$ cat config.mk
export PLATFORM = ihp-sg13g2
export DESIGN_NAME = width_adapter_scheduler
export DESIGN_NICKNAME = d
export VERILOG_FILES = /design/src/rtl/jfpjc_pkg.sv /design/src/rtl/width_adapter_buffer.sv /design/src/rtl/width_adapter_scheduler.sv
export SDC_FILE = /design/constraint.sdc
export NUM_CORES = 1
export LEC_CHECK = 0
export BUFFER_PORTS_ARGS = -buffer_cell sg13g2_buf_2
export CAP_MARGIN = 20
export CORE_ASPECT_RATIO = 0.7
export CORE_MARGIN = 20
export CORE_UTILIZATION = 35
export CTS_CLUSTER_DIAMETER = 80
export DETAILED_ROUTE_END_ITERATION = 8
export GPL_TIMING_DRIVEN = 1
export PLACE_DENSITY = 0.6
export RECOVER_POWER = 100
export SLEW_MARGIN = 20
export SYNTH_ARGS = -nofsm -noshare
export SYNTH_HDL_FRONTEND = slang
export SYNTH_SLANG_ARGS = --single-unit
$ cat constraint.sdc
create_clock -name clock -period 1.6 [get_ports clock]
set_input_delay 0.32 -clock clock [delete_from_list [all_inputs] [get_ports clock]]
set_output_delay 0.32 -clock clock [all_outputs]
set_load 0.005 [all_outputs]
$ cat src/rtl/jfpjc_pkg.sv
// Shared scheduler state encoding and width helper functions for the width adapter slice.
package jfpjc_pkg;

    localparam logic [0:0] ST_IDLE = 1'b0;
    localparam logic [0:0] ST_BUSY = 1'b1;

    function automatic int unsigned ratio_of(input int unsigned in_w, input int unsigned out_w);
        return in_w / out_w;
    endfunction

    function automatic int unsigned id_width(input int unsigned n);
        return (n > 1) ? $clog2(n) : 1;
    endfunction

endpackage

$ cat src/rtl/width_adapter_buffer.sv
// Word-to-chunk serializer: loads one word, then shifts it out LSB chunk first.
module width_adapter_buffer
    import jfpjc_pkg::*;
#(
    parameter int unsigned input_width  = 32,
    parameter int unsigned output_width = 4
) (
    input  logic                    clock,
    input  logic                    nreset,
    input  logic                    data_in_valid,
    input  logic [input_width-1:0]  data_in,
    output logic                    data_out_valid,
    output logic [output_width-1:0] data_out
);

    localparam int unsigned RATIO = ratio_of(input_width, output_width);
    localparam int unsigned CNT_W = $clog2(RATIO + 1);

    logic [input_width-1:0] shift;
    logic [CNT_W-1:0]       remaining;

    // A new word only arrives as the last chunk of the previous one is leaving,
    // so a single shift register gives gap-free output without overrun.
    always_ff @(posedge clock or negedge nreset) begin
        if (!nreset) begin
            shift     <= '0;
            remaining <= '0;
        end else if (data_in_valid) begin
            shift     <= data_in;
            remaining <= CNT_W'(RATIO);
        end else if (remaining != '0) begin
            shift     <= shift >> output_width;
            remaining <= remaining - 1'b1;
        end
    end

    assign data_out       = shift[output_width-1:0];
    assign data_out_valid = (remaining != '0);

endmodule

$ cat src/rtl/width_adapter_scheduler.sv
// Round-robin packet scheduler feeding a shared width adapter, paced to one word per RATIO cycles.
module width_adapter_scheduler
    import jfpjc_pkg::*;
#(
    parameter int unsigned input_width  = 32,
    parameter int unsigned output_width = 4,
    parameter int unsigned n_requesters = 3
) (
    input  logic                                  clock,
    input  logic                                  nreset,
    input  logic [n_requesters-1:0]               req_valid,
    input  logic [n_requesters-1:0]               req_last,
    input  logic [n_requesters*input_width-1:0]   req_data,
    output logic [n_requesters-1:0]               req_ready,
    output logic [id_width(n_requesters)-1:0]     grant_id,
    output logic                                  busy,
    output logic                                  packet_done,
    output logic                                  data_out_valid,
    output logic [output_width-1:0]               data_out
);

    localparam int unsigned RATIO  = ratio_of(input_width, output_width);
    localparam int unsigned ID_W   = id_width(n_requesters);
    localparam int unsigned PACE_W = $clog2(RATIO);

    if ((input_width % output_width) != 0 || RATIO < 2) begin : g_bad_params
        $error("width_adapter_scheduler: input_width must be a multiple of output_width with ratio >= 2");
    end

    logic [0:0]             state;
    logic [PACE_W-1:0]      pace_cnt;
    logic [input_width-1:0] word;
    logic                   word_valid;
    logic                   accept;
    logic                   found;
    logic [ID_W-1:0]        next_grant;
    logic [ID_W-1:0]        cand;

    always_comb begin
        req_ready = '0;
        if (state == ST_BUSY && pace_cnt == '0) begin
            req_ready[grant_id] = 1'b1;
        end
    end

    assign accept = req_valid[grant_id] & req_ready[grant_id];
    assign busy   = (state == ST_BUSY);

    // Search starts one past the last grant, so the previous owner has lowest priority.
    always_comb begin
        next_grant = grant_id;
        found      = 1'b0;
        cand       = '0;
        for (int unsigned k = 1; k <= n_requesters; k++) begin
            cand = ID_W'((32'(grant_id) + k) % n_requesters);
            if (!found && req_valid[cand]) begin
                next_grant = cand;
                found      = 1'b1;
            end
        end
    end

    always_ff @(posedge clock or negedge nreset) begin
        if (!nreset) begin
            state       <= ST_IDLE;
            grant_id    <= ID_W'(n_requesters - 1);
            pace_cnt    <= '0;
            packet_done <= 1'b0;
            word        <= '0;
            word_valid  <= 1'b0;
        end else begin
            word_valid  <= accept;
            packet_done <= accept & req_last[grant_id];
            if (accept) begin
                word     <= req_data[grant_id*input_width +: input_width];
                pace_cnt <= PACE_W'(RATIO - 1);
            end else if (pace_cnt != '0) begin
                pace_cnt <= pace_cnt - 1'b1;
            end
            case (state)
                ST_IDLE: begin
                    if (found) begin
                        grant_id <= next_grant;
                        state    <= ST_BUSY;
                    end
                end
                ST_BUSY: begin
                    if (accept && req_last[grant_id]) begin
                        state <= ST_IDLE;
                    end
                end
                default: state <= ST_IDLE;
            endcase
        end
    end

    width_adapter_buffer #(
        .input_width (input_width),
        .output_width(output_width)
    ) u_buffer (
        .clock         (clock),
        .nreset        (nreset),
        .data_in_valid (word_valid),
        .data_in       (word),
        .data_out_valid(data_out_valid),
        .data_out      (data_out)
    );

endmodule

# [After elaboration in Yosys (flattened, before gate mapping)]
# Cells that the tools add are included.
[classes] magnitude_cmp=5 div_mod_pow=3 n_reduce_logical=14 shift=1 eq_ne=0 mul=0 mux=30 bitwise_logic=3 addsub=5
[op_table] cell="$mod A32 B2 Y32 const B" count=3
[op_table] cell="$shiftx A96 B8 Y32" count=1
[op_table] cell="$mux W32" count=2
[op_table] cell="$bmux W1 S2" count=6
[op_table] cell="$lt A2 B3 Y1 const B" count=4
[op_table] cell="$mux W1" count=12
[op_table] cell="$mux W3" count=3
[op_table] cell="$mux W4" count=2
[op_table] cell="$add A2 B2 Y3 const B" count=2
[op_table] cell="$mux W2" count=3
[op_table] cell="$reduce_bool A3 Y1" count=2
[op_table] cell="$logic_and A1 B1 Y1" count=5
[op_table] cell="$reduce_bool A2 Y1" count=2
[op_table] cell="$reduce_bool A4 Y1" count=1
[op_table] cell="$sub A4 B1 Y4 const B" count=1
[op_table] cell="$add A2 B1 Y3 const B" count=1
[op_table] cell="$logic_not A3 Y1" count=1
[op_table] cell="$reduce_and A3 Y1" count=1
[op_table] cell="$sub A3 B1 Y3 const B" count=1
[op_table] cell="$and A1 B1 Y1" count=2
[op_table] cell="$demux W1 S2" count=1
[op_table] cell="$ge A2 B1 Y1 const B" count=1
[op_table] cell="$logic_not A1 Y1" count=2
[op_table] cell="$pmux W1 S2" count=1
[op_table] cell="$not A1 Y1" count=1
[word_totals] memories=0 output_inout_bits=12 inputBits=104 latchBits=0 mem_bits_ro=0 word_cells=69 register_bits=76 ramBits=0

# [Depth between registers and ports, before layout]
# Gate-level depths: netlist of the first run.
[depth] depth_word=13 depth_mapped=7 mapped_depth_nobuf=4

# [Cells and area by module]
# Synthesis of the first run repeated with hierarchy kept, for this count alone.
[unflattened] cells_unflattened=353 hier_area_um2=7544.8
[modules_own_cells] mod="width_adapter_scheduler" cells_each=225 instances=1 seq_area_each_um2=1959.6 area_per_inst_um2=4317.0
[modules_own_cells] mod="width_adapter_buffer" cells_each=128 instances=1 seq_area_each_um2=1763.6 area_per_inst_um2=3227.8

# [Worst setup path after synthesis of the first run]
# Ideal clock, no wire load.
[synth_path] path_type="reg2reg" startpoint="register grant_id[0]" endpoint="register word[10]" synth_period_minus_slack_ns=1.055 setup_ns=0.122 arrival_time_ns=0.934 setup_slack_ns=0.545 path_stages_with_launch=8 path_buffers=3 required_time_ns=1.478 cell_sequence="dfrbpq_1 -> buf_8 -> mux2_1 -> mux2_2 -> nand2b_2 -> buf_8 -> buf_16 -> mux2_1"
[synth_via] elab_chain_len=8 elab_cells_between_ends=12 cone_classes="order compare (2); shift (1); mux (7); bitwise (1); reduce/logical (1)"
[synth_lines] element="start: declaration" line="width_adapter_scheduler.sv:15" text="output logic [id_width(n_requesters)-1:0] grant_id,"
[synth_lines] element="start signal: assignment" line="width_adapter_scheduler.sv:66" text="grant_id <= ID_W'(n_requesters - 1);"
[synth_lines] element="start signal: assignment" line="width_adapter_scheduler.sv:83" text="grant_id <= next_grant;"
[synth_lines] element="$lt A2 B3 Y1 (implied by the code) / $ge A2 B1 Y1 (equally long branches)" line="width_adapter_scheduler.sv:42" text="req_ready[grant_id] = 1'b1;"
[synth_lines] element="$logic_and A1 B1 Y1 (implied by the code)" line="width_adapter_scheduler.sv:42"
[synth_lines] element="$mux W1 (implied by the code)" line="width_adapter_scheduler.sv:42"
[synth_lines] element="$demux W1 S2" line="width_adapter_scheduler.sv:42"
[synth_lines] element="$mux W3" line="width_adapter_scheduler.sv:41" text="if (state == ST_BUSY && pace_cnt == '0) begin"
[synth_lines] element="$bmux W1 S2" line="width_adapter_scheduler.sv:46" text="assign accept = req_valid[grant_id] & req_ready[grant_id];"
[synth_lines] element="$mux W1 (implied by the code)" line="width_adapter_scheduler.sv:46"
[synth_lines] element="$and A1 B1 Y1" line="width_adapter_scheduler.sv:46"
[synth_lines] element="end signal: assignment" line="width_adapter_scheduler.sv:75" text="word <= req_data[grant_id*input_width +: input_width];"
[synth_lines] element="end: declaration" line="width_adapter_scheduler.sv:32" text="logic [input_width-1:0] word;"
# Parallel ways exist; a longest one is shown, timed or not. The select of a mux whose other input is x is not followed.
# A chain may end at the register's enable or synchronous reset.

# [Worst setup path in the final report of the first run]
[layout_path] startpoint="register grant_id[0]" endpoint="output req_ready[1]"
[layout_via] elab_chain_len=5 elab_cells_between_ends=6 cone_classes="order compare (2); mux (3); reduce/logical (1)"
[layout_lines] element="$lt A2 B3 Y1 (implied by the code) / $ge A2 B1 Y1 (equally long branches)" line="width_adapter_scheduler.sv:42"
[layout_lines] element="$logic_and A1 B1 Y1 (implied by the code)" line="width_adapter_scheduler.sv:42"
[layout_lines] element="$mux W1 (implied by the code)" line="width_adapter_scheduler.sv:42"
[layout_lines] element="$demux W1 S2 *" line="width_adapter_scheduler.sv:42"
[layout_lines] element="$mux W3 *" line="width_adapter_scheduler.sv:41"
[layout_lines] element="end: declaration" line="width_adapter_scheduler.sv:14" text="output logic [n_requesters-1:0] req_ready,"
# Every way passes the cells marked *; elsewhere a longest branch is shown, timed or not.

==> results of run 1 <==
synthesized netlist by cell type:
master,instances,area (um^2)
o21ai_1,37,336
a22oi_1,33,358
nand3b_1,1,12.7
buf_16,3,136
mux2_1,66,1200
nand4_1,1,10.9
inv_2,1,7.26
nor2b_1,2,18.1
inv_1,35,191
buf_4,3,43.5
nand2b_1,2,18.1
nand2b_2,1,14.5
nor4_1,1,10.9
nand2_1,45,327
nor4_2,1,21.8
mux2_2,1,20.0
or2_1,1,9.07
and2_1,29,263
buf_8,4,94.3
nor2_2,1,10.9
dfrbpq_1,76,3720
buf_1,14,102
a21oi_1,33,299
nor2_1,8,58.1
buf_2,14,127
nor3_1,7,63.5
sequential cells by signal (all words and copies together) (netlist names):
signal,cells
u_buffer.remaining,4
packet_done,1
word,32
word_valid,1
pace_cnt,3
busy,1
grant_id,2
u_buffer.shift,32
critical path, stage by stage (launching register included):
cell and delay (ns):
dfrbpq_2 0.24, buf_2 0.14, buf_2 0.15, nand2_1 0.10
nor2_1 0.07, buf_1 0.10
layout by cell type (no fill, tap or decap):
| cell | Yosys | layout |
|---|---|---|
| nand4_1 | 1 | 1 |
| and2_1 | 29 | 29 |
| a22oi_1 | 33 | 33 |
| nor3_1 | 7 | 7 |
| buf_16 | 3 | 16 |
| buf_1 | 14 | 70 |
| buf_4 | 3 | 1 |
| dfrbpq_2 | 0 | 1 |
| a21oi_1 | 33 | 33 |
| mux2_1 | 66 | 66 |
| buf_8 | 4 | 2 |
| nor2b_1 | 2 | 2 |
| nor2_1 | 8 | 9 |
| buf_2 | 14 | 106 |
| inv_1 | 35 | 40 |
| dfrbpq_1 | 76 | 75 |
| mux2_2 | 1 | 1 |
| nor4_1 | 1 | 2 |
| o21ai_1 | 37 | 37 |
| or2_1 | 1 | 1 |
| nand3b_1 | 1 | 1 |
| nand2b_1 | 2 | 3 |
| nand2_1 | 45 | 45 |
worst min-delay path by stage:
stage	cells past startpoint	endpoint	from	slack [ns]
floorplan	1	pace_cnt[0]$_DFFE_PN0P_	pace_cnt[0]$_DFFE_PN0P_	0.25
global placement	1	pace_cnt[0]$_DFFE_PN0P_	pace_cnt[0]$_DFFE_PN0P_	0.27
detailed placement	2	u_buffer.shift[30]$_DFFE_PN0P_	word[30]$_DFFE_PN0P_	0.29
CTS	3	grant_id[0]$_DFFE_PN0P_	req_valid[1]	0.22
global route	3	grant_id[0]$_DFFE_PN0P_	req_valid[1]	0.22
finish	3	grant_id[0]$_DFFE_PN0P_	req_valid[1]	0.24
kinds of logic (layout without fill, tap and decap cells):
| logic type | count (synthesis) | after routing |
|---|---|---|
| AOI/OAI and AO/OA | 103 | 103 |
| and+or+nand+nor | 100 | 100 |
| DFF | 76 | 76 |
| buffers and inverters | 74 | 235 |
| muxes | 67 | 67 |
layout make-up:
cell class	count	area [um^2]	area share, %
Clock inverter	4	21.8	0.236
Timing Repair Buffer	178	1510	16.3
Sequential cell	76	3720	40.4
Inverter	36	196	2.12
Clock buffer	17	749	8.12
Multi-Input combinational cell	270	3030	32.8
metrics by stage:
stage	hold WS (ns)	power, uW	instances	utilization, %	cell area [um^2]
4_1_cts	0.222	5910	581	45.5	9290
3_3_place_gp	0.266	3760	559	41.7	8510
6_report	0.237	5850	581	45.2	9230
2_1_floorplan	0.247	3500	420	-	7470
5_1_grt	0.216	6060	581	45.2	9230
3_5_place_dp	0.285	3780	560	41.7	8520
what timing repair did:
item / CTS / global route
gates resized for setup: 1 / 2
setup buffers: 0 / 0
endpoints found under the setup margin: 1 / 1
power groups by stage:
stage,Clock [uW],Combinational (uW),Sequential [uW]
after global placement,0,586,3170
final,2120,586,3140
after CTS,2160,601,3150
after floorplan,0,394,3110
after global routing,2230,649,3170
after detailed placement,0,598,3180
metal layers:
layer / share of wire [%] / vias to the layer above / wire (um) / GRT usage, %
Metal1: - / 1812 / - / -
Metal2: 52 / 1541 / 8240 / 14.5
Metal3: 47 / 29 / 7460 / 11.2
Metal4: 1.0 / 0 / 158 / 0
Metal5: 0 / - / 0 / 0
==> results.sh, run 1 <==
export IMPL_status="finished with violations"
export IMPL_violations="max-fanout violations"
export IMPL_detail_route_antenna_nets=0
export IMPL_start_util_pct=36.6
export IMPL_cp_end_kind="primary output"
export IMPL_combPwrFrac_pct=10.0
export IMPL_grt_first_pass_wirelength_um=24700
export IMPL_rsz0062_at_grt="false"
export IMPL_worst_slew_pin_slew_ns=0.300
export IMPL_pre_cts_slack_ns=0.154
export IMPL_reg2reg_depth=7
export IMPL_slew_headroom_pct=88.0
export IMPL_numCtsBuffers=17
export IMPL_min_period_ns=1.42
export IMPL_skew_ns=0.00437
export IMPL_yosysSeqAreaShare_pct=49.8
export IMPL_p_int_uw=4800
export IMPL_seqPwrFrac_pct=53.7
export IMPL_clockRootBuffer="buf_8"
export IMPL_p_sw_uw=1050
export IMPL_syn_to_final_growth_pct=23.5
export IMPL_drc=0
export IMPL_antenna_found_initial=0
export IMPL_fin_ws_ns=0.177
export IMPL_holdBufCountCts=0
export IMPL_hold_viol=0
export IMPL_h_tree_depth=4
export IMPL_clock_sinks=76
export IMPL_layout_drive_gt1_share_pct=21.9
export IMPL_syn_inst=420
export IMPL_max_freq_mhz=703
export IMPL_grt_pass1_vias=3795
export IMPL_grt_usage_pct=6.34
export IMPL_drv_cap=0
export IMPL_vias=3382
export IMPL_synth_comb_area_leader="multiplexers"
export IMPL_fp_dieH_um=162
export IMPL_synth_xor_xnor_area_share_pct=0
export IMPL_layout_nets=683
export IMPL_overflow=0
export IMPL_r2r_start="grant_id[1]$_DFFE_PN1P_"
export IMPL_crit_path_start_kind="flip-flop"
export IMPL_syn_num_nets=524
export IMPL_avgViaCountPerCell=5.82
export IMPL_yosys_warnings=1
export IMPL_hpwlAfterDp_um=13100
export IMPL_synth_compound_area_share_pct=13.3
export IMPL_drv_fanout=1
export IMPL_cp_max_fo=8
export IMPL_nFillCells=1250
export IMPL_p_clk_share_pct=36.3
export IMPL_synth_cell_types=26
export IMPL_dieWidth_um=215
export IMPL_coreArea_um2=20400
export IMPL_dr_pass1_iters=4
export IMPL_clock_path_buffers=2
export IMPL_syn_avg_cell_area_um2=17.8
export IMPL_period_share_pct=88.9
export IMPL_synth_area_um2=7470
export IMPL_die_area_um2=34800
export IMPL_cp_endpoint="req_ready[1]"
export IMPL_clk_latency_ns=0.30
export IMPL_crit_start="grant_id[0]$_DFFE_PN0P_"
export IMPL_cp_required_ns=1.28
export IMPL_n_tap_cell=0
export IMPL_hp_class="input port to flip-flop"
export IMPL_p_leak_uw=0.753
export IMPL_synth_mux_area_share_pct=16.3
export IMPL_synthSimpleGateAreaFrac_pct=11.2
export IMPL_powerDensity_nw_per_um2=634
export IMPL_drt_iter0_markers=171
export IMPL_vdd_drop_max_mv=14.9
export IMPL_wl_um=15900
export IMPL_cts_tree="done"
export IMPL_swShare_pct=18.0
export IMPL_num_io_pins=116
export IMPL_drv_slew=0
export IMPL_grt_max_degree=17
export IMPL_r2r_end="word[20]$_DFFE_PN0P_"
export IMPL_io_buffers=115
export IMPL_setup_tns_final_ns=0
export IMPL_setup_viol=0
export IMPL_insertedDiodeCount=0
export IMPL_arrival_ns=1.10
export IMPL_num_rows=31
export IMPL_synth_seq_cells=76
export IMPL_wl_per_cell_um=27.3
export IMPL_crit_type="flip-flop to primary output"
export IMPL_path_clk_slew_ns=0.03
export IMPL_routabilityCongestion=0.572
export IMPL_ff2ff_setup_slack_ns=0.20
No activity file was read; power rests on OpenSTA's default activity.
==> inputs of run 2 (changes only) <==
==> constraint.sdc (replaced) <==
create_clock -name clock -period 1.33 [get_ports clock]
set_input_delay 0.266 -clock clock [delete_from_list [all_inputs] [get_ports clock]]
set_output_delay 0.266 -clock clock [all_outputs]
set_load 0.005 [all_outputs]
==> run 2 against run 1 <==
Via count down 0.62%. Clock skew grew 0.0014 ns. Routed wire length is 1.2% higher. Combinational power up 22%. Sequential cell count stayed put. The flow still finishes with violations (max-fanout violations). Global-route usage rose by 0.059 points. Sequential power grew 21%. Final cell count increased by 1.5%. Count of clock-buffer cells in the layout unchanged. Die area unchanged. Sequential share of layout area is 0.57 points lower.
==> results.sh, run 2 (synthesis results as in run 1) <==
export IMPL_clockRootBuffer="buf_8"
export IMPL_cp_common_cell="buf_2"
export IMPL_nFillCells=1223
export IMPL_hold_viol=0
export IMPL_avgViaCountPerCell=5.70
export IMPL_clock_sinks=76
export IMPL_cts_setup_buffers=0
export IMPL_biggestRegsByFlops="u_buffer.shift x32, word x32, u_buffer.remaining x4"
export IMPL_clk_latency_ns=0.29
export IMPL_worst_slew_pin_slew_ns=0.234
export IMPL_drc=0
export IMPL_p_leak_uw=0.752
export IMPL_grt_usage_pct=6.40
export IMPL_max_stage_delay_ns=0.22
export IMPL_io_buffers=115
export IMPL_post_route_util_pct=45.9
export IMPL_layout_drive_gt1_share_pct=23.7
export IMPL_dr_pass1_iters=4
export IMPL_hp_class="input port to flip-flop"
export IMPL_powerDensity_nw_per_um2=754
export IMPL_mostFrequentLayoutCell="buf_2"
export IMPL_violations="max-fanout violations"
export IMPL_insertedDiodeCount=0
export IMPL_n_tap_cell=0
export IMPL_syn_to_final_growth_pct=25.3
export IMPL_ff2ff_setup_slack_ns=0.11
export IMPL_fin_area_um2=9360
export IMPL_num_io_pins=116
export IMPL_critical_path_top_delay_family="buffers and inverters"
export IMPL_grt_pass1_vias=3725
export IMPL_detail_route_antenna_nets=0
export IMPL_fin_ws_ns=0.0744
export IMPL_crit_type="flip-flop to primary output"
export IMPL_die_area_um2=34800
export IMPL_cts_tree="done"
export IMPL_drv_cap=0
export IMPL_arrival_ns=0.99
export IMPL_path_clk_slew_ns=0.03
export IMPL_cp_max_fo=8
export IMPL_routabilityCongestion=0.572
export IMPL_wl_metal3_um=7440
export IMPL_vdd_drop_max_mv=8.96
export IMPL_antenna_found_initial=0
export IMPL_drt_iter0_markers=125
export IMPL_wl_um=16000
export IMPL_top_layer_used="Metal4"
export IMPL_clock_path_buffers=2
export IMPL_min_period_ns=1.26
export IMPL_grt_first_pass_wirelength_um=25000
export IMPL_max_freq_mhz=796
export IMPL_num_rows=31
export IMPL_start_util_pct=36.6
export IMPL_cp_buffers_inverters=3
export IMPL_final_cell_mix="buf_2, dfrbpq_1, buf_1"
export IMPL_wl_per_cell_um=27.2
export IMPL_drv_slew=0
export IMPL_setup_viol=0
export IMPL_numCtsBuffers=17
export IMPL_slowest_stage="dfrbpq_2"
export IMPL_slew_headroom_pct=90.7
export IMPL_wl_metal4_um=42
export IMPL_place_area_um2=8630
export IMPL_vias=3361
export IMPL_crit_chain="buf_8, buf_2, nand2_1, nor2_1, buf_2"
export IMPL_crit_path_start_kind="flip-flop"
export IMPL_dieWidth_um=215
export IMPL_wirelength_metal2_um=8570
export IMPL_drv_fanout=1
export IMPL_status="finished with violations"
export IMPL_overflow=0
export IMPL_cp_required_ns=1.06
export IMPL_grt_max_degree=17
export IMPL_hpwlAfterDp_um=13200
export IMPL_period_share_pct=94.4
export IMPL_coreArea_um2=20400
export IMPL_layout_nets=692
export IMPL_cp_end_kind="primary output"
export IMPL_h_tree_depth=4
export IMPL_fp_dieH_um=162
export IMPL_pre_cts_slack_ns=0.0824
export IMPL_skew_ns=0.00576
==> run 2: layer usage <==
metal   vias up  GRT usage [%]
Metal1     1833              -
Metal5        -              0
Metal2     1512           15.2
Metal3       16           10.9
Metal4        0              0
==> run 2: what timing repair did <==
item / 4_1_cts / 5_1_grt
setup endpoints to repair: 1 / 5
resized for setup: 1 / 5
hold buffers: 0 / 0
pin swaps: 0 / 1
==> run 2: worst paths after layout <==
check / startpoint / end / cells after the start
setup / recovery: grant_id[0]$_DFFE_PN0P_ / req_ready[1] / 5
max in group asynchronous: nreset / word[28]$_DFFE_PN0P_ / 3
setup reg to reg: grant_id[0]$_DFFE_PN0P_ / word[28]$_DFFE_PN0P_ / 5
min in group asynchronous: nreset / word[30]$_DFFE_PN0P_ / 1
hold reg to reg: pace_cnt[0]$_DFFE_PN0P_ / pace_cnt[0]$_DFFE_PN0P_ / 1
hold / removal: req_valid[2] / grant_id[1]$_DFFE_PN1P_ / 3
==> run 2: metrics by stage <==
step                hold WS (ns)  TNS (ns)  total power (uW)  std cells
floorplan                  0.247         0              4210        420
global placement           0.262         0              4520        569
detailed placement         0.275         0              4550        569
CTS                        0.164         0              7110        590
global route               0.164   -0.0108              7300        590
finish                     0.188         0              7060        590
==> run 2: layout make-up <==
class                   instances  area, um^2  area share, %
clock inverters                 4        21.8          0.233
multi-input cells             270        3060           32.7
repair buffers                187        1610           17.2
inverters                      36         198           2.11
flip-flops and latches         76        3720           39.8
clock buffers                  17         749           8.00
==> run 2: tightest hold or removal path, stage by stage <==
cell and delay [ns]:
buf_2 0.07, o21ai_1 0.05, and2_1 0.07
==> run 2: power breakdown <==
group          total, uW  internal, uW  switching, uW
Sequential          3790          3620            174
Combinational        714           360            354
Clock               2550          1810            746
Total               7060          5780           1270
